==> src/rtl/ext_int_pkg.sv <==
// Shared constants for the external interrupt controller: register word offsets,
// interrupt ID width and the bus response state encoding.
package ext_int_pkg;

    localparam int ID_WIDTH = 5;

    // Word offsets within the 64-byte window, taken from bus_addr[5:2]
    localparam logic [3:0] REG_PENDING   = 4'h0;
    localparam logic [3:0] REG_ENABLE    = 4'h1;
    localparam logic [3:0] REG_THRESHOLD = 4'h2;
    localparam logic [3:0] REG_CLAIM     = 4'h3;
    localparam logic [3:0] REG_PRIO_BASE = 4'h4;

    typedef enum logic {
        BUS_IDLE,
        BUS_RESP
    } bus_state_e;

    // Source index addressed by a PRIORITY word offset; negative below the priority block.
    function automatic int prio_index(input logic [3:0] word);
        return int'(word) - int'(REG_PRIO_BASE);
    endfunction

endpackage

==> src/rtl/int_prio_select.sv <==
// Combinational priority reduction: picks the highest-priority eligible source,
// lowest index on ties, and reports its ID (0 when nothing is eligible).
module int_prio_select
    import ext_int_pkg::*;
#(
    parameter int Sources   = 8,
    parameter int PrioWidth = 3
) (
    input  logic [Sources-1:0]                pending,
    input  logic [Sources-1:0]                enable,
    input  logic [Sources-1:0][PrioWidth-1:0] prio,
    input  logic [PrioWidth-1:0]              threshold,
    output logic [ID_WIDTH-1:0]               best_id,
    output logic                              any_eligible
);

    logic [PrioWidth-1:0] best_prio;

    // NOTE: every output of this block is given a default first, so no path leaves a latch behind.
    always_comb begin
        best_id      = '0;
        best_prio    = '0;
        any_eligible = 1'b0;
        for (int i = 0; i < Sources; i++) begin
            if (pending[i] && enable[i] && (prio[i] > threshold)) begin
                // Strict compare keeps the earlier (lower) index on equal priority
                if (!any_eligible || (prio[i] > best_prio)) begin
                    best_prio = prio[i];
                    best_id   = ID_WIDTH'(i + 1);
                end
                any_eligible = 1'b1;
            end
        end
    end

endmodule

==> src/rtl/ext_int_ctl.sv <==
// External interrupt controller: synchronises level requests, gates them into pending bits,
// and serves enable/threshold/priority/claim registers on the arilla bus; drives exti.
module ext_int_ctl
    import ext_int_pkg::*;
#(
    parameter int          Sources     = 8,
    parameter int          PrioWidth   = 3,
    parameter logic [31:0] BaseAddress = 32'h0000_F000
) (
    input  logic               clk,
    input  logic               rst_n,
    input  logic [Sources-1:0] irq_src,
    input  logic [31:0]        bus_addr,
    input  logic [31:0]        bus_wdata,
    input  logic               bus_rd,
    input  logic               bus_wr,
    output logic [31:0]        bus_rdata,
    output logic               bus_complete,
    output logic               exti
);

    logic [Sources-1:0]                sync_meta;
    logic [Sources-1:0]                sync_level;
    logic [Sources-1:0]                pending;
    logic [Sources-1:0]                enable;
    logic [Sources-1:0]                gate_open;
    logic [Sources-1:0]                gate_set;
    logic [Sources-1:0]                claim_clr;
    logic [Sources-1:0]                reopen;
    logic [PrioWidth-1:0]              threshold;
    logic [Sources-1:0][PrioWidth-1:0] prio;

    logic [ID_WIDTH-1:0] best_id;
    logic                any_eligible;

    logic                in_window;
    logic                acc_rd;
    logic                acc_wr;
    logic [3:0]          word;
    logic                claim_rd;
    logic                complete_wr;
    logic [ID_WIDTH-1:0] complete_id;
    logic [31:0]         read_data;
    logic [31:0]         rdata_q;

    bus_state_e state;
    bus_state_e state_next;

    logic unused_bits;

    // ---------------------------------------------------------------- bus decode
    assign in_window   = (bus_addr[31:6] == BaseAddress[31:6]);
    assign acc_wr      = in_window & bus_wr;
    assign acc_rd      = in_window & bus_rd & ~bus_wr;  // a write on the same cycle wins
    assign word        = bus_addr[5:2];
    assign claim_rd    = acc_rd & (word == REG_CLAIM);
    assign complete_wr = acc_wr & (word == REG_CLAIM);
    assign complete_id = bus_wdata[ID_WIDTH-1:0];
    assign unused_bits = ^{bus_addr[1:0], bus_wdata};

    // ---------------------------------------------------------------- synchroniser
    // NOTE: non-blocking assignments let sync_level take the old sync_meta, giving two true flop stages.
    always_ff @(posedge clk or negedge rst_n) begin
        if (!rst_n) begin
            sync_meta  <= '0;
            sync_level <= '0;
        end else begin
            sync_meta  <= irq_src;
            sync_level <= sync_meta;
        end
    end

    // ---------------------------------------------------------------- gateways and pending
    assign gate_set = gate_open & sync_level;

    always_comb begin
        claim_clr = '0;
        reopen    = '0;
        for (int i = 0; i < Sources; i++) begin
            claim_clr[i] = claim_rd && (best_id == ID_WIDTH'(i + 1));
            reopen[i]    = complete_wr && !gate_open[i] && (complete_id == ID_WIDTH'(i + 1));
        end
    end

    always_ff @(posedge clk or negedge rst_n) begin
        if (!rst_n) begin
            pending   <= '0;
            gate_open <= '1;
        end else begin
            pending   <= (pending & ~claim_clr) | gate_set;
            gate_open <= (gate_open & ~gate_set) | reopen;
        end
    end

    // ---------------------------------------------------------------- configuration registers
    // NOTE: the priority table is a bank of flops, not a RAM, so it takes the async reset like the rest.
    always_ff @(posedge clk or negedge rst_n) begin
        if (!rst_n) begin
            enable    <= '0;
            threshold <= '0;
            prio      <= '0;
        end else if (acc_wr) begin
            if (word == REG_ENABLE) begin
                enable <= bus_wdata[Sources-1:0];
            end
            if (word == REG_THRESHOLD) begin
                threshold <= bus_wdata[PrioWidth-1:0];
            end
            for (int i = 0; i < Sources; i++) begin
                if (prio_index(word) == i) begin
                    prio[i] <= bus_wdata[PrioWidth-1:0];
                end
            end
        end
    end

    int_prio_select #(
        .Sources   (Sources),
        .PrioWidth (PrioWidth)
    ) u_prio_select (
        .pending      (pending),
        .enable       (enable),
        .prio         (prio),
        .threshold    (threshold),
        .best_id      (best_id),
        .any_eligible (any_eligible)
    );

    // ---------------------------------------------------------------- read mux
    always_comb begin
        read_data = '0;
        case (word)
            REG_PENDING:   read_data[Sources-1:0]   = pending;
            REG_ENABLE:    read_data[Sources-1:0]   = enable;
            REG_THRESHOLD: read_data[PrioWidth-1:0] = threshold;
            REG_CLAIM:     read_data[ID_WIDTH-1:0]  = best_id;
            default: begin
                for (int i = 0; i < Sources; i++) begin
                    if (prio_index(word) == i) begin
                        read_data[PrioWidth-1:0] = prio[i];
                    end
                end
            end
        endcase
    end

    // ---------------------------------------------------------------- bus response FSM
    always_ff @(posedge clk or negedge rst_n) begin
        if (!rst_n) begin
            state <= BUS_IDLE;
        end else begin
            state <= state_next;
        end
    end

    always_comb begin
        state_next = BUS_IDLE;
        if (acc_rd || acc_wr) begin
            state_next = BUS_RESP;
        end
    end

    always_comb begin
        bus_complete = (state == BUS_RESP);
    end

    // Read data is captured with the strobe so a claim reports the pre-clear best_id
    always_ff @(posedge clk or negedge rst_n) begin
        if (!rst_n) begin
            rdata_q <= '0;
        end else begin
            rdata_q <= acc_rd ? read_data : '0;
        end
    end

    assign bus_rdata = rdata_q;

    // ---------------------------------------------------------------- interrupt output
    always_ff @(posedge clk or negedge rst_n) begin
        if (!rst_n) begin
            exti <= 1'b0;
        end else begin
            exti <= any_eligible;
        end
    end

endmodule

==> config.mk <==
export PLATFORM = ihp-sg13g2
export DESIGN_NAME = ext_int_ctl
export DESIGN_NICKNAME = d
export VERILOG_FILES = /design/src/rtl/ext_int_pkg.sv /design/src/rtl/int_prio_select.sv /design/src/rtl/ext_int_ctl.sv
export SDC_FILE = /design/constraint.sdc
export NUM_CORES = 1
export LEC_CHECK = 0
export BUFFER_PORTS_ARGS = -buffer_cell sg13g2_buf_2
export CAP_MARGIN = 10
export CELL_PAD_IN_SITES_DETAIL_PLACEMENT = 1
export CELL_PAD_IN_SITES_GLOBAL_PLACEMENT = 1
export CORE_MARGIN = 20
export CORE_UTILIZATION = 40
export CTS_CLUSTER_SIZE = 6
export DETAILED_ROUTE_END_ITERATION = 8
export GPL_TIMING_DRIVEN = 1
export PLACE_DENSITY_LB_ADDON = 0.1
export SKIP_LAST_GASP = 1
export SYNTH_ARGS = -nofsm -noshare
export SYNTH_HDL_FRONTEND = slang
export SYNTH_SLANG_ARGS = --single-unit
==> constraint.sdc <==
create_clock -name clk -period 3.6 [get_ports clk]
set_input_delay 0.54 -clock clk [delete_from_list [all_inputs] [get_ports clk]]
set_output_delay 0.54 -clock clk [all_outputs]
set_load 0.02 [all_outputs]
# Yosys cells after proc, flatten, opt, wreduce, memory -nomap -nowiden
# Cells that the tools add are included.
dict set report totals {
  n_memories 0
  output_inout_bits 34
  latch_bits 0
  wordCells 197
  mem_bits_ro 0
  ramBits 0
  input_bits 76
  ff_bits 77
}
dict set report classes {
  multipliers 0
  eq_ne 27
  n_bitwise 13
  order_cmp 15
  div_mod_pow 0
  reduce_logical 75
  shifts 0
  mux 49
  addsub 1
}
# cell n
set ops {}
lappend ops {{$mux W5} 13}
lappend ops {{$mux W3} 21}
lappend ops {{$eq A5 B3 Y1 const B} 10}
lappend ops {{$gt A3 B3 Y1} 15}
lappend ops {{$logic_and A1 B1 Y1} 40}
lappend ops {{$logic_not A32 Y1} 1}
lappend ops {{$eq A5 B4 Y1 const B} 6}
lappend ops {{$eq A26 B10 Y1 const B} 1}
lappend ops {{$eq A5 B2 Y1 const B} 5}
lappend ops {{$and A8 B8 Y8} 3}
lappend ops {{$reduce_and A2 Y1} 10}
lappend ops {{$not A8 Y8} 2}
lappend ops {{$or A8 B8 Y8} 2}
lappend ops {{$logic_not A1 Y1} 15}
lappend ops {{$pmux W3 S4} 1}
lappend ops {{$eq A5 B1 Y1 const B} 2}
lappend ops {{$mux W1} 10}
lappend ops {{$eq A4 B2 Y1 const B} 2}
lappend ops {{$logic_or A1 B1 Y1} 8}
lappend ops {{$mux W8} 1}
lappend ops {{$pmux W2 S3} 1}
lappend ops {{$pmux W3 S2} 1}
lappend ops {{$and A1 B1 Y1} 5}
lappend ops {{$sub A4 B3 Y5 const B} 1}
lappend ops {{4 further kinds} 4}

# Logic depth before layout (Yosys ltp)
# Gate-level depths: netlist of the first run.
dict set report logic_depth {
  word_depth 36
  depth_mapped 20
  ltp_nobuf 14
}

# Modules after synthesis
# From an unflattened synthesis of the first run, not the netlist that was laid out.
dict set report unflattened {
  hier_cells 646
  area_unflattened_um2 9644.2
}
# mod seq_area_each_um2 n_inst cells_per_inst area_per_inst_um2
set by_module_without_submodules {}
lappend by_module_without_submodules {ext_int_ctl 3772.1 1 339 6583.8}
lappend by_module_without_submodules {int_prio_select 0.0 1 307 3060.4}

# Worst setup path before layout of the first run
# No wires, ideal clock.
dict set report synth_path {
  kind {reg2reg}
  startpoint {reg threshold[1]}
  endpoint {reg pending[0]}
  setup_time_ps 119
  path_buffers 5
  t_arrival_ps 2503
  synth_period_minus_slack_ps 2622
  required_time_ps 3481
  setup_slack_ps 978
  stages_incl_launch_ff 20
  cell_sequence {dfrbpq_1 buf_16 inv_8 buf_16 o21ai_1 a21o_1 buf_4 and2_1 nand3_1 and4_1 a221oi_1 a221oi_1 buf_4 a221oi_1 mux2_2 and3_1 a221oi_1 buf_4 nand4_1 a21o_1}
}
dict set report synth_via {
  elab_chain_cells 36
  elab_cells_between_ends 77
  classes_between {order compare (15); eq/ne (1); mux (35); bitwise (3); reduce/logical (23)}
}
# item line
set synth_rtl {}
lappend synth_rtl {{start, declared} ext_int_ctl.sv:30} ;# logic [PrioWidth-1:0] threshold;
lappend synth_rtl {{start signal, assigned} ext_int_ctl.sv:107} ;# threshold <= bus_wdata[PrioWidth-1:0];
lappend synth_rtl {{$gt A3 B3 Y1} int_prio_select.sv:25} ;# if (pending[i] && enable[i] && (prio[i] > threshold)) begin
lappend synth_rtl {{$logic_and A1 B1 Y1} int_prio_select.sv:25}
lappend synth_rtl {{$mux W3 / $mux W1 (equally long branches)} int_prio_select.sv:25}
lappend synth_rtl {{$gt A3 B3 Y1 / $logic_not A1 Y1 (equally long branches)} int_prio_select.sv:27} ;# if (!any_eligible || (prio[i] > best_prio)) begin
lappend synth_rtl {{$logic_or A1 B1 Y1} int_prio_select.sv:27}
lappend synth_rtl {{$mux W3} int_prio_select.sv:27}
lappend synth_rtl {{$mux W3} int_prio_select.sv:25}
lappend synth_rtl {{$gt A3 B3 Y1} int_prio_select.sv:27}
lappend synth_rtl {{(+20 left out)} n/a}
lappend synth_rtl {{$logic_or A1 B1 Y1} int_prio_select.sv:27}
lappend synth_rtl {{$mux W5} int_prio_select.sv:27}
lappend synth_rtl {{$mux W5 (*)} int_prio_select.sv:25}
lappend synth_rtl {{$eq A5 B1 Y1 (*)} ext_int_ctl.sv:80} ;# claim_clr[i] = claim_rd && (best_id == ID_WIDTH'(i + 1));
lappend synth_rtl {{$logic_and A1 B1 Y1 (*)} ext_int_ctl.sv:80}
lappend synth_rtl {{$not A8 Y8 (*)} ext_int_ctl.sv:90} ;# pending <= (pending & ~claim_clr) | gate_set;
lappend synth_rtl {{$and A8 B8 Y8 (*)} ext_int_ctl.sv:90}
lappend synth_rtl {{$or A8 B8 Y8 (*)} ext_int_ctl.sv:90}
lappend synth_rtl {{end signal, assigned} ext_int_ctl.sv:90}
lappend synth_rtl {{end, declared} ext_int_ctl.sv:24} ;# logic [Sources-1:0] pending;
# Every way passes the cells marked *; elsewhere a longest branch is shown, timed or not.
# A chain may end at the register's enable or synchronous reset.

# Worst setup path in the final report of the first run
dict set report layout_path {
  startpoint {reg threshold[2]}
  endpoint {reg pending[5]}
}
dict set report layout_via {
  elab_chain_cells 36
  elab_cells_between_ends 77
  classes_between {order compare (15); eq/ne (1); mux (35); bitwise (3); reduce/logical (23)}
}
# item line
set layout_rtl {}
lappend layout_rtl {{$gt A3 B3 Y1} int_prio_select.sv:25}
lappend layout_rtl {{$logic_and A1 B1 Y1} int_prio_select.sv:25}
lappend layout_rtl {{$mux W3 / $mux W1 (equally long branches)} int_prio_select.sv:25}
lappend layout_rtl {{$gt A3 B3 Y1 / $logic_not A1 Y1 (equally long branches)} int_prio_select.sv:27}
lappend layout_rtl {{$logic_or A1 B1 Y1} int_prio_select.sv:27}
lappend layout_rtl {{$mux W3} int_prio_select.sv:27}
lappend layout_rtl {{$mux W3} int_prio_select.sv:25}
lappend layout_rtl {{$gt A3 B3 Y1} int_prio_select.sv:27}
lappend layout_rtl {{(+20 left out)} n/a}
lappend layout_rtl {{$logic_or A1 B1 Y1} int_prio_select.sv:27}
lappend layout_rtl {{$mux W5} int_prio_select.sv:27}
lappend layout_rtl {{$mux W5 (*)} int_prio_select.sv:25}
lappend layout_rtl {{$eq A5 B3 Y1 (*)} ext_int_ctl.sv:80}
lappend layout_rtl {{$logic_and A1 B1 Y1 (*)} ext_int_ctl.sv:80}
lappend layout_rtl {{$not A8 Y8 (*)} ext_int_ctl.sv:90}
lappend layout_rtl {{$and A8 B8 Y8 (*)} ext_int_ctl.sv:90}
lappend layout_rtl {{$or A8 B8 Y8 (*)} ext_int_ctl.sv:90}
# Marked as above.

==> impl_metrics.csv, run 1 <==
group,metric,value,unit
status,status,"finished with violations",
status,violations,"max-fanout violations",
layout,final_cell_mix,"dfrbpq_1, buf_2, o21ai_1",
detailed_routing,wl_metal3,10400,um
worst_setup_path,worstPathArrival,3.42,ns
sta,fin_crit,3.24,ns
layout,fin_nets,791,
placed_design,place.gp.congestion,0.613,
layout,post-route-util,45.8,%
worst_setup_path,reg2reg_depth,18,
clocking,tritoncts,"built",
floorplanning,tap_cells,0,
floorplanning,die_area,37900,um^2
sta,finalCritPeriodShare,89.9,%
grt,grt_pass1_wl,36000,um
worst_setup_path,crit_type,"reg2reg",
clocking,ctsHoldBuffers,0,
detailed_routing,vias,4756,
floorplanning,start_util,41.1,%
sta,finalSetupViolations,0,
layout,n_antenna_cell,0,
placed_design,io_buffers,59,
sta,drv_fanout,1,
detailed_routing,drc,0,
detailed_routing,wl,23400,um
sta,hold_viol,0,
worst_hold_path,hold_path_class,"reg2reg",
worst_hold_path,hold_depth,0,
detailed_routing,dr.pass1.iters,4,
worst_setup_path,cp_num_buf_inv,4,
floorplanning,design.core.area,23300,um^2
detailed_routing,wire_per_inst,32.7,um
clocking,htree_num_levels,4,
detailed_routing,wl_metal4,529,um
worst_setup_path,crit_fanout,8,
yosys,synth.cell_area,9570,um^2
grt,gr-usage-all-layers,8.30,%
worst_setup_path,crit_chain,"buf_1 > buf_1 > or2_1 > a21o_1 > a21oi_1 > nor2_2 > mux2_1 > o21ai_1 > a221oi_1 > a221oi_1 > a221oi_1 > mux2_2 > and3_1 > a221oi_1 > buf_4 > buf_2 > nand3_1 > a21o_1",
power_and_ir_drop,power_density,206,nW/um^2
detailed_routing,wl_metal2,12400,um
sta,rsz0062_at_grt,"no",
yosys,synthCells,640,
run,drv_cap,0,
detailed_routing,avgViaCountPerCell,6.64,
floorplanning,ios,110,
grt,first_global_vias,5074,
yosys,yosysSeqAreaShare,39.4,%
clocking,numCtsBuffers,17,
grt,grt_antenna_before_repair,0,
grt,grt_max_degree,17,
floorplanning,std_cell_rows,40,
worst_setup_path,cp-start-kind,"flop",
yosys,yosys_register_bits,77,
layout,area_growth,11.5,%
sta,fmax,0.309,GHz
worst_setup_path,endpoint_kind,"flop",
sta,tightest_slew,0.441,ns
clocking,cts_sinks,77,
yosys,postSynthAreaPerCell,14.9,um^2
yosys,synth_cell_types,39,
worst_setup_path,critical-path-top-delay-family,"compound AO/OA/AOI/OAI gates",
worst_setup_path,required,3.78,ns
sta,relSlewSlack,82.4,%
sta,slew_violations,0,
placed_design,place_ws,0.333,ns
sta,holdWs,0.193,ns
yosys,ys_warn_count,1,
clocking,path_clk_slew,0.03,ns
power_and_ir_drop,leakage,781,nW
clocking,clk_latency,0.30,ns
clocking,clockRootBuffer,"buf_8",
worst_setup_path,slowest_delay,0.35,ns
sta,worst_slack,0.365,ns
detailed_routing,drt_iter0_markers,260,
clocking,cts.path.max_buffers,2,
floorplanning,die_w,195,um
sta,fin_tns_setup,0,ns
placed_design,dp_hpwl,19200,um
worst_setup_path,crit_slowest_cell,"a221oi_1",
floorplanning,die_h,195,um
sta,worst_clock_skew,0.0128,ns
power_and_ir_drop,ir_drop,3.65,mV
layout,drive_gt1_share,12.6,%
worst_setup_path,cp_common_cell,"a221oi_1",
detailed_routing,ant_nets,0,
layout,final_common_cell,"dfrbpq_1",
grt,overflow,0,
worst_setup_path,cp.depth,18,
==> synth_stat cells <==
| cell | count | area (um^2) |
|---|---|---|
| xnor2_1 | 5 | 72.6 |
| nor2b_2 | 1 | 12.7 |
| nor2b_1 | 38 | 345 |
| nand2_1 | 46 | 334 |
| a22oi_1 | 14 | 152 |
| and3_1 | 3 | 38.1 |
| buf_2 | 2 | 18.1 |
| nor2_2 | 2 | 21.8 |
| nand3_1 | 26 | 236 |
| buf_1 | 53 | 385 |
| nand2_2 | 1 | 10.9 |
| mux2_2 | 3 | 59.9 |
| or2_1 | 8 | 72.6 |
| a21oi_1 | 35 | 318 |
| and4_1 | 6 | 87.1 |
| buf_16 | 2 | 90.7 |
| a221oi_1 | 26 | 377 |
| nor4_1 | 9 | 98.0 |
| nand4_1 | 13 | 142 |
| nand2b_1 | 23 | 209 |
| o21ai_1 | 49 | 445 |
| buf_4 | 11 | 160 |
| inv_1 | 26 | 142 |
| tielo | 1 | 7.26 |
| nor2_1 | 34 | 247 |
| dfrbpq_1 | 77 | 3770 |
| nand3b_1 | 6 | 76.2 |
| nand2b_2 | 1 | 14.5 |
| inv_8 | 1 | 18.1 |
| a21oi_2 | 1 | 14.5 |
| buf_8 | 2 | 47.2 |
| nor3_1 | 14 | 127 |
| xor2_1 | 1 | 14.5 |
| and2_1 | 25 | 227 |
| inv_4 | 1 | 10.9 |
| or3_1 | 4 | 50.8 |
| mux2_1 | 41 | 744 |
| a21o_1 | 28 | 356 |
| or4_1 | 1 | 14.5 |
==> cell type report <==
cell class              instances  area, um^2
clock inverters                 3        16.3
flip-flops and latches         77        3770
clock buffers                  17         749
repair buffers                103         865
inverters                      28         171
fillers                      1637       12600
tie cells                      24         174
multi-input cells             464        4920
==> routing by layer <==
metal   GRT usage [%]  part of all wire, %  vias to the layer above
Metal4         0.0814                  2.3                        0
Metal5              0                    0                        -
Metal2           21.0                   53                     2270
Metal1              -                    -                     2414
Metal3           13.0                   45                       72
==> power by group <==
group,internal [mW],switching [mW]
Clock,0.667,0.282
Combinational,0.0333,0.0510
Sequential,1.16,0.00735
Total,1.86,0.341
==> per-stage QoR <==
stage          power, mW  cells  area (um^2)
2_1_floorplan       1.22    663         9730
3_3_place_gp        1.26    694         9880
3_5_place_dp        1.26    694         9880
4_1_cts             2.21    714        10600
5_1_grt             2.26    716        10700
6_report            2.20    716        10700
==> cell families (layout without fill, tap and decap cells) <==
logic type,after synthesis,count (layout),share of synthesized area (%)
XOR/XNOR,6,6,0.911
buffers and inverters,98,151,9.11
other,1,24,0.0759
flip-flops,77,77,39.4
AND/OR/NAND/NOR,261,261,24.7
multiplexers,44,44,8.40
AO/OA/AOI/OAI,153,153,17.4
==> final timing paths <==
kind                              start            end  slack [ns]
max                        threshold[2]     pending[5]        0.36
min                        sync_meta[6]  sync_level[6]        0.19
max reg2reg                threshold[2]     pending[5]        0.36
min reg2reg                sync_meta[6]  sync_level[6]        0.19
max in group asynchronous         rst_n        prio[1]        2.45
min in group asynchronous         rst_n   sync_meta[6]        0.48
==> worst register-to-register path, stage delays in order, from the launching register on <==
cell,delay [ns]
dfrbpq_1,0.20
buf_1,0.18
buf_1,0.21
or2_1,0.13
a21o_1,0.12
a21oi_1,0.05
nor2_2,0.15
mux2_1,0.24
o21ai_1,0.15
a221oi_1,0.14
a221oi_1,0.35
a221oi_1,0.24
mux2_2,0.20
and3_1,0.08
a221oi_1,0.20
buf_4,0.19
buf_2,0.09
nand3_1,0.07
a21o_1,0.13
==> state kept, by name (all words and copies together), names as in the netlist <==
name / flops
bus_rdata: 8
gate_open: 8
sync_level: 8
sync_meta: 8
threshold: 3
pending: 8
prio: 24
bus_complete: 1
exti: 1
enable: 8
==> timing repair <==
action / 4_1_cts / 5_1_grt
gates resized for setup: 0 / 0
hold endpoints to repair: 0 / 0
setup buffers: 0 / 2
endpoints found under the setup margin: 0 / 1
(Power assumes the default switching activity.)
==> inputs of run 2 (changes only) <==
Clock period 3.6 ns to 2.6 ns, I/O delays scaled along.
==> run 2 against run 1 <==
The flow finishes with violations (max-fanout violations, negative setup slack); sequential share of layout area shrank 3.9 points; cell count grew 23%; critical endpoint is now pending[4]; combinational power grew 46%; routed wire length grew 6.1%; worst setup slack lost 0.61 ns; non-clock buffer count grew 166; critical path type unchanged; power grew 38%; worst hold slack lost 0.015 ns; utilization grew 5.8 points; critical path depth is the same; clock power grew 38%; count of clock-buffer cells in the layout is the same.
==> impl_metrics.csv, run 2 (synthesized netlist as in run 1, its figures left out) <==
group,metric,value,unit
detailed_routing,drt_iter0_markers,284,
detailed_routing,avgViaCountPerCell,6.02,
layout,final_cell_mix,"buf_1, buf_2, dfrbpq_1",
worst_setup_path,worstPathArrival,3.02,ns
power_and_ir_drop,leakage,690,nW
sta,finalSetupViolations,12,
layout,drive_gt1_share,14.2,%
clocking,cts_sinks,77,
floorplanning,die_w,195,um
layout,multi_input_area,4960,um^2
sta,finalCritPeriodShare,109,%
layout,largest_reg_flops,24,
clocking,path_clk_slew,0.03,ns
worst_setup_path,required,2.78,ns
sta,hold_viol,0,
worst_setup_path,crit_type,"reg2reg",
floorplanning,tap_cells,0,
detailed_routing,wl_metal2,13700,um
sta,rsz0062_at_grt,"yes",
run,drv_cap,0,
detailed_routing,wl_metal4,675,um
worst_setup_path,crit_fanout,5,
placed_design,io_buffers,59,
clocking,numCtsBuffers,17,
status,violations,"max-fanout violations, negative setup slack",
power_and_ir_drop,power_density,254,nW/um^2
detailed_routing,wire_per_inst,28.1,um
placed_design,dp_hpwl,20600,um
worst_setup_path,cp-start-kind,"flop",
worst_hold_path,hold_path_class,"in2reg",
detailed_routing,drc,0,
worst_hold_path,hold_depth,1,
grt,grt_pass1_wl,38500,um
clocking,htree_num_levels,4,
sta,worst_clock_skew,0.0103,ns
layout,fillers,1658,
status,status,"finished with violations",
clocking,clockRootBuffer,"buf_8",
detailed_routing,dr.pass1.iters,4,
grt,grt_antenna_before_repair,0,
detailed_routing,vias,5310,
clocking,tritoncts,"built",
sta,slew_violations,0,
sta,fin_crit,2.85,ns
layout,area_growth,25.5,%
clocking,clk_latency,0.30,ns
worst_setup_path,endpoint_kind,"flop",
detailed_routing,wl,24800,um
sta,fmax,0.351,GHz
layout,final_common_cell,"buf_1",
sta,tightest_slew,0.283,ns
grt,gr-usage-all-layers,8.82,%
grt,first_global_vias,5564,
detailed_routing,wl_metal3,10400,um
floorplanning,ios,110,
worst_setup_path,reg2reg_depth,18,
sta,drv_fanout,1,
placed_design,place.gp.congestion,0.630,
grt,grt_max_degree,17,
layout,post-route-util,51.5,%
floorplanning,die_h,195,um
sta,relSlewSlack,88.7,%
floorplanning,std_cell_rows,40,
clocking,cts.path.max_buffers,2,
layout,fin_nets,957,
floorplanning,die_area,37900,um^2
sta,worst_slack,-0.245,ns
floorplanning,start_util,41.1,%
power_and_ir_drop,ir_drop,4.28,mV
worst_setup_path,rrSetupSlack,-0.25,ns
floorplanning,design.core.area,23300,um^2
grt,overflow,0,
layout,seq_area,3770,um^2
layout,top_register,"prio",
power_and_ir_drop,total_power,3.05,mW
layout,n_antenna_cell,0,
detailed_routing,ant_nets,0,
==> run 2: metal layers <==
layer   part of all wire (%)  track usage [%]
Metal5                     0                0
Metal4                   2.7           0.0814
Metal3                    42             13.2
Metal2                    55             23.2
==> run 2: metrics by stage <==
step	hold WS (ns)	TNS (ns)	cell area (um^2)	worst slack, ns	instances
floorplan	0.184	0	9730	0.00991	663
global placement	0.185	-2.19	11000	-0.226	837
detailed placement	0.186	-2.56	11000	-0.272	837
CTS	0.153	-2.28	11900	-0.255	868
global route	0.148	-5.32	12000	-0.492	882
finish	0.178	-2.21	12000	-0.245	882
==> run 2: where the power goes <==
group	switching, mW	internal, mW	total [mW]
sequential	0.00926	1.60	1.61
clock	0.386	0.923	1.31
combinational	0.0744	0.0490	0.123
==> run 2: worst paths after layout <==
check                             start             to
setup / recovery           threshold[1]     pending[4]
hold / removal               irq_src[3]   sync_meta[3]
setup reg to reg           threshold[1]     pending[4]
hold reg to reg            sync_meta[2]  sync_level[2]
max in group asynchronous         rst_n   threshold[2]
min in group asynchronous         rst_n   sync_meta[7]
==> run 2: timing repair <==
action,in CTS,in global routing
setup buffers,11,15
pin swaps,26,30
gates resized for setup,3,7
endpoints found under the hold margin,0,0
hold buffers,0,0
endpoints found under the setup margin,12,12
==> run 2: final cells by class <==
| type | instances | share of cell area (%) |
|---|---|---|
| multi-input combinational | 464 | 41.3 |
| timing repair buffer | 269 | 18.0 |
| clock buffer | 17 | 6.24 |
| sequential | 77 | 31.4 |
| inverter | 28 | 1.42 |
| tie | 24 | 1.45 |
| clock inverter | 3 | 0.136 |
==> run 2: worst max-delay path: stages, from the launching register on <==
cell and delay, ns:
dfrbpq_2 0.21, inv_8 0.03, o21ai_1 0.18, a21oi_2 0.11
a221oi_1 0.21, nand3_1 0.16, buf_2 0.12, buf_2 0.08
a21o_1 0.14, buf_1 0.08, a221oi_1 0.24, nand2b_2 0.17
mux2_1 0.16, a221oi_1 0.14, o21ai_1 0.18, buf_8 0.12
nor2_2 0.08, nand4_1 0.16, a21o_1 0.15
==> inputs of run 3 (changes only) <==
Settings changed: CELL_PAD_IN_SITES_DETAIL_PLACEMENT 1 to default, CELL_PAD_IN_SITES_GLOBAL_PLACEMENT 1 to default, PLACE_DENSITY_LB_ADDON 0.1 to default.
==> run 3 against run 2 <==
The flow still finishes with violations (max-fanout violations, negative setup slack); sequential power about the same; combinational power about the same; clock power increased by 4%; worst setup slack improved by 0.0012 ns; count of clock-buffer cells in the layout increased by 12; routed wire length decreased by 7.5%; highest routed layer is now Metal5.
==> impl_metrics.csv, run 3 (synthesized netlist as in run 1, its figures left out) <==
group,metric,value,unit
status,status,"finished with violations",
status,violations,"max-fanout violations, negative setup slack",
detailed_routing,wl_metal2,12500,um
layout,drive_gt1_share,15.4,%
worst_hold_path,hold_path_class,"in2reg",
layout,fillers,1352,
clocking,tritoncts,"built",
floorplanning,std_cell_rows,40,
placed_design,io_buffers,59,
clocking,clockRootBuffer,"buf_8",
grt,grt_max_degree,17,
layout,largest_reg_flops,24,
worst_setup_path,cp_common_cell,"buf_1",
grt,grt_pass1_wl,35300,um
detailed_routing,wl_metal3,9120,um
placed_design,place.gp.congestion,0.547,
layout,top_register,"prio",
detailed_routing,drc,0,
floorplanning,tap_cells,0,
sta,fin_crit,2.84,ns
layout,area_growth,27.7,%
grt,grt_antenna_before_repair,0,
sta,finalSetupViolations,12,
grt,first_global_vias,5334,
worst_setup_path,crit_slowest_cell,"a221oi_1",
detailed_routing,wl_metal4,1310,um
placed_design,dpl_cell_area,10900,um^2
power_and_ir_drop,ir_drop,9.25,mV
floorplanning,ios,110,
detailed_routing,wl,22900,um
sta,worst_clock_skew,0.00788,ns
worst_setup_path,slowest_delay,0.23,ns
clocking,ctsHoldBuffers,0,
floorplanning,die_h,195,um
layout,n_antenna_cell,0,
clocking,clk_latency,0.30,ns
worst_setup_path,endpoint_kind,"flop",
floorplanning,design.core.area,23300,um^2
power_and_ir_drop,power_density,254,nW/um^2
grt,gr-usage-all-layers,7.92,%
floorplanning,start_util,41.1,%
worst_setup_path,crit_type,"reg2reg",
detailed_routing,avgViaCountPerCell,6.14,
sta,worst_slack,-0.244,ns
detailed_routing,dr.pass1.iters,4,
power_and_ir_drop,leakage,765,nW
clocking,cts.path.max_buffers,2,
detailed_routing,wire_per_inst,25.7,um
worst_setup_path,crit_chain,"inv_8 > o21ai_1 > buf_2 > a21o_1 > buf_1 > nand4_1 > buf_1 > a21oi_1 > o21ai_1 > and2_1 > a221oi_1 > buf_2 > buf_1 > a221oi_1 > mux2_2 > nor2b_2 > a221oi_1 > buf_4 > buf_1 > nand3_1 > a21o_1",
sta,relSlewSlack,86.1,%
sta,rsz0062_at_grt,"yes",
power_and_ir_drop,total_power,3.10,mW
detailed_routing,drt_iter0_markers,361,
detailed_routing,ant_nets,0,
worst_setup_path,required,2.78,ns
sta,fmax,0.352,GHz
run,drv_cap,0,
layout,fin_nets,957,
sta,drv_fanout,1,
layout,multi_input_area,4980,um^2
layout,fin_area,12200,um^2
layout,post-route-util,52.4,%
clocking,htree_num_levels,4,
clocking,path_clk_slew,0.03,ns
layout,final_cell_mix,"buf_1, buf_2, dfrbpq_1",
sta,hold_viol,0,
worst_setup_path,cp-start-kind,"flop",
clocking,numCtsBuffers,17,
grt,overflow,0,
worst_setup_path,worstPathArrival,3.03,ns
sta,finalCritPeriodShare,109,%
sta,slew_violations,0,
sta,tightest_slew,0.349,ns
clocking,cts_sinks,77,
layout,seq_area,3780,um^2
floorplanning,die_w,195,um
detailed_routing,vias,5492,
floorplanning,die_area,37900,um^2
worst_setup_path,crit_fanout,7,
placed_design,dp_hpwl,18400,um
sta,fin_tns_setup,-2.58,ns
layout,final_common_cell,"buf_1",
## run 3: stage by stage
| step | hold WS [ns] | setup WS, ns | instances |
|---|---|---|---|
| after floorplan | 0.184 | 0.00991 | 663 |
| after global placement | 0.186 | -0.185 | 830 |
| after detailed placement | 0.189 | -0.214 | 830 |
| after CTS | 0.168 | -0.147 | 880 |
| after global routing | 0.149 | -0.426 | 894 |
| final | 0.178 | -0.244 | 894 |
## run 3: what timing repair did
action / CTS / global route
pin swaps: 38 / 28
endpoints found under the setup margin: 12 / 12
cloned: 0 / 0
gates resized for setup: 22 / 15
setup buffers: 18 / 15
## run 3: critical path, delay by kind of cell (launching register included)
family,cells,cell delay (ns)
AOI/OAI and AO/OA,8,1.00
buffers and inverters,8,0.88
DFF,1,0.22
muxes,1,0.19
and+or+nand+nor,4,0.43
## run 3: worst paths after layout
kind | from | endpoint | slack (ns) | cells after the start
max in group asynchronous | rst_n | prio[5] | 1.64 | 4
min in group asynchronous | rst_n | sync_level[7] | 0.45 | 2
worst max-delay path | threshold[1] | pending[6] | -0.24 | 21
worst min-delay path | irq_src[6] | sync_meta[6] | 0.18 | 1
worst max register to register | threshold[1] | pending[6] | -0.24 | 21
worst min register to register | sync_meta[4] | sync_level[4] | 0.20 | 0
## run 3: cell type report
| class | instances | area share (%) |
|---|---|---|
| inverters | 28 | 1.40 |
| tie cells | 24 | 1.43 |
| clock buffers | 29 | 6.85 |
| flip-flops and latches | 77 | 30.9 |
| multi-input cells | 464 | 40.8 |
| repair buffers | 269 | 18.5 |
| clock inverters | 3 | 0.134 |
## run 3: report_power, final
| part | switching, mW | internal [mW] | total (mW) |
|---|---|---|---|
| clock network | 0.388 | 0.975 | 1.36 |
| registers | 0.00904 | 1.60 | 1.61 |
| logic | 0.0723 | 0.0490 | 0.121 |
| total | 0.469 | 2.63 | 3.10 |
## run 3: layer usage
layer   up-vias  part of all wire (%)  GRT usage, %
Metal5        -                 0.044             0
Metal4        7                   5.7         0.372
Metal3      225                    40          11.2
Metal2     2492                    55          21.4
Metal1     2768                     -             -
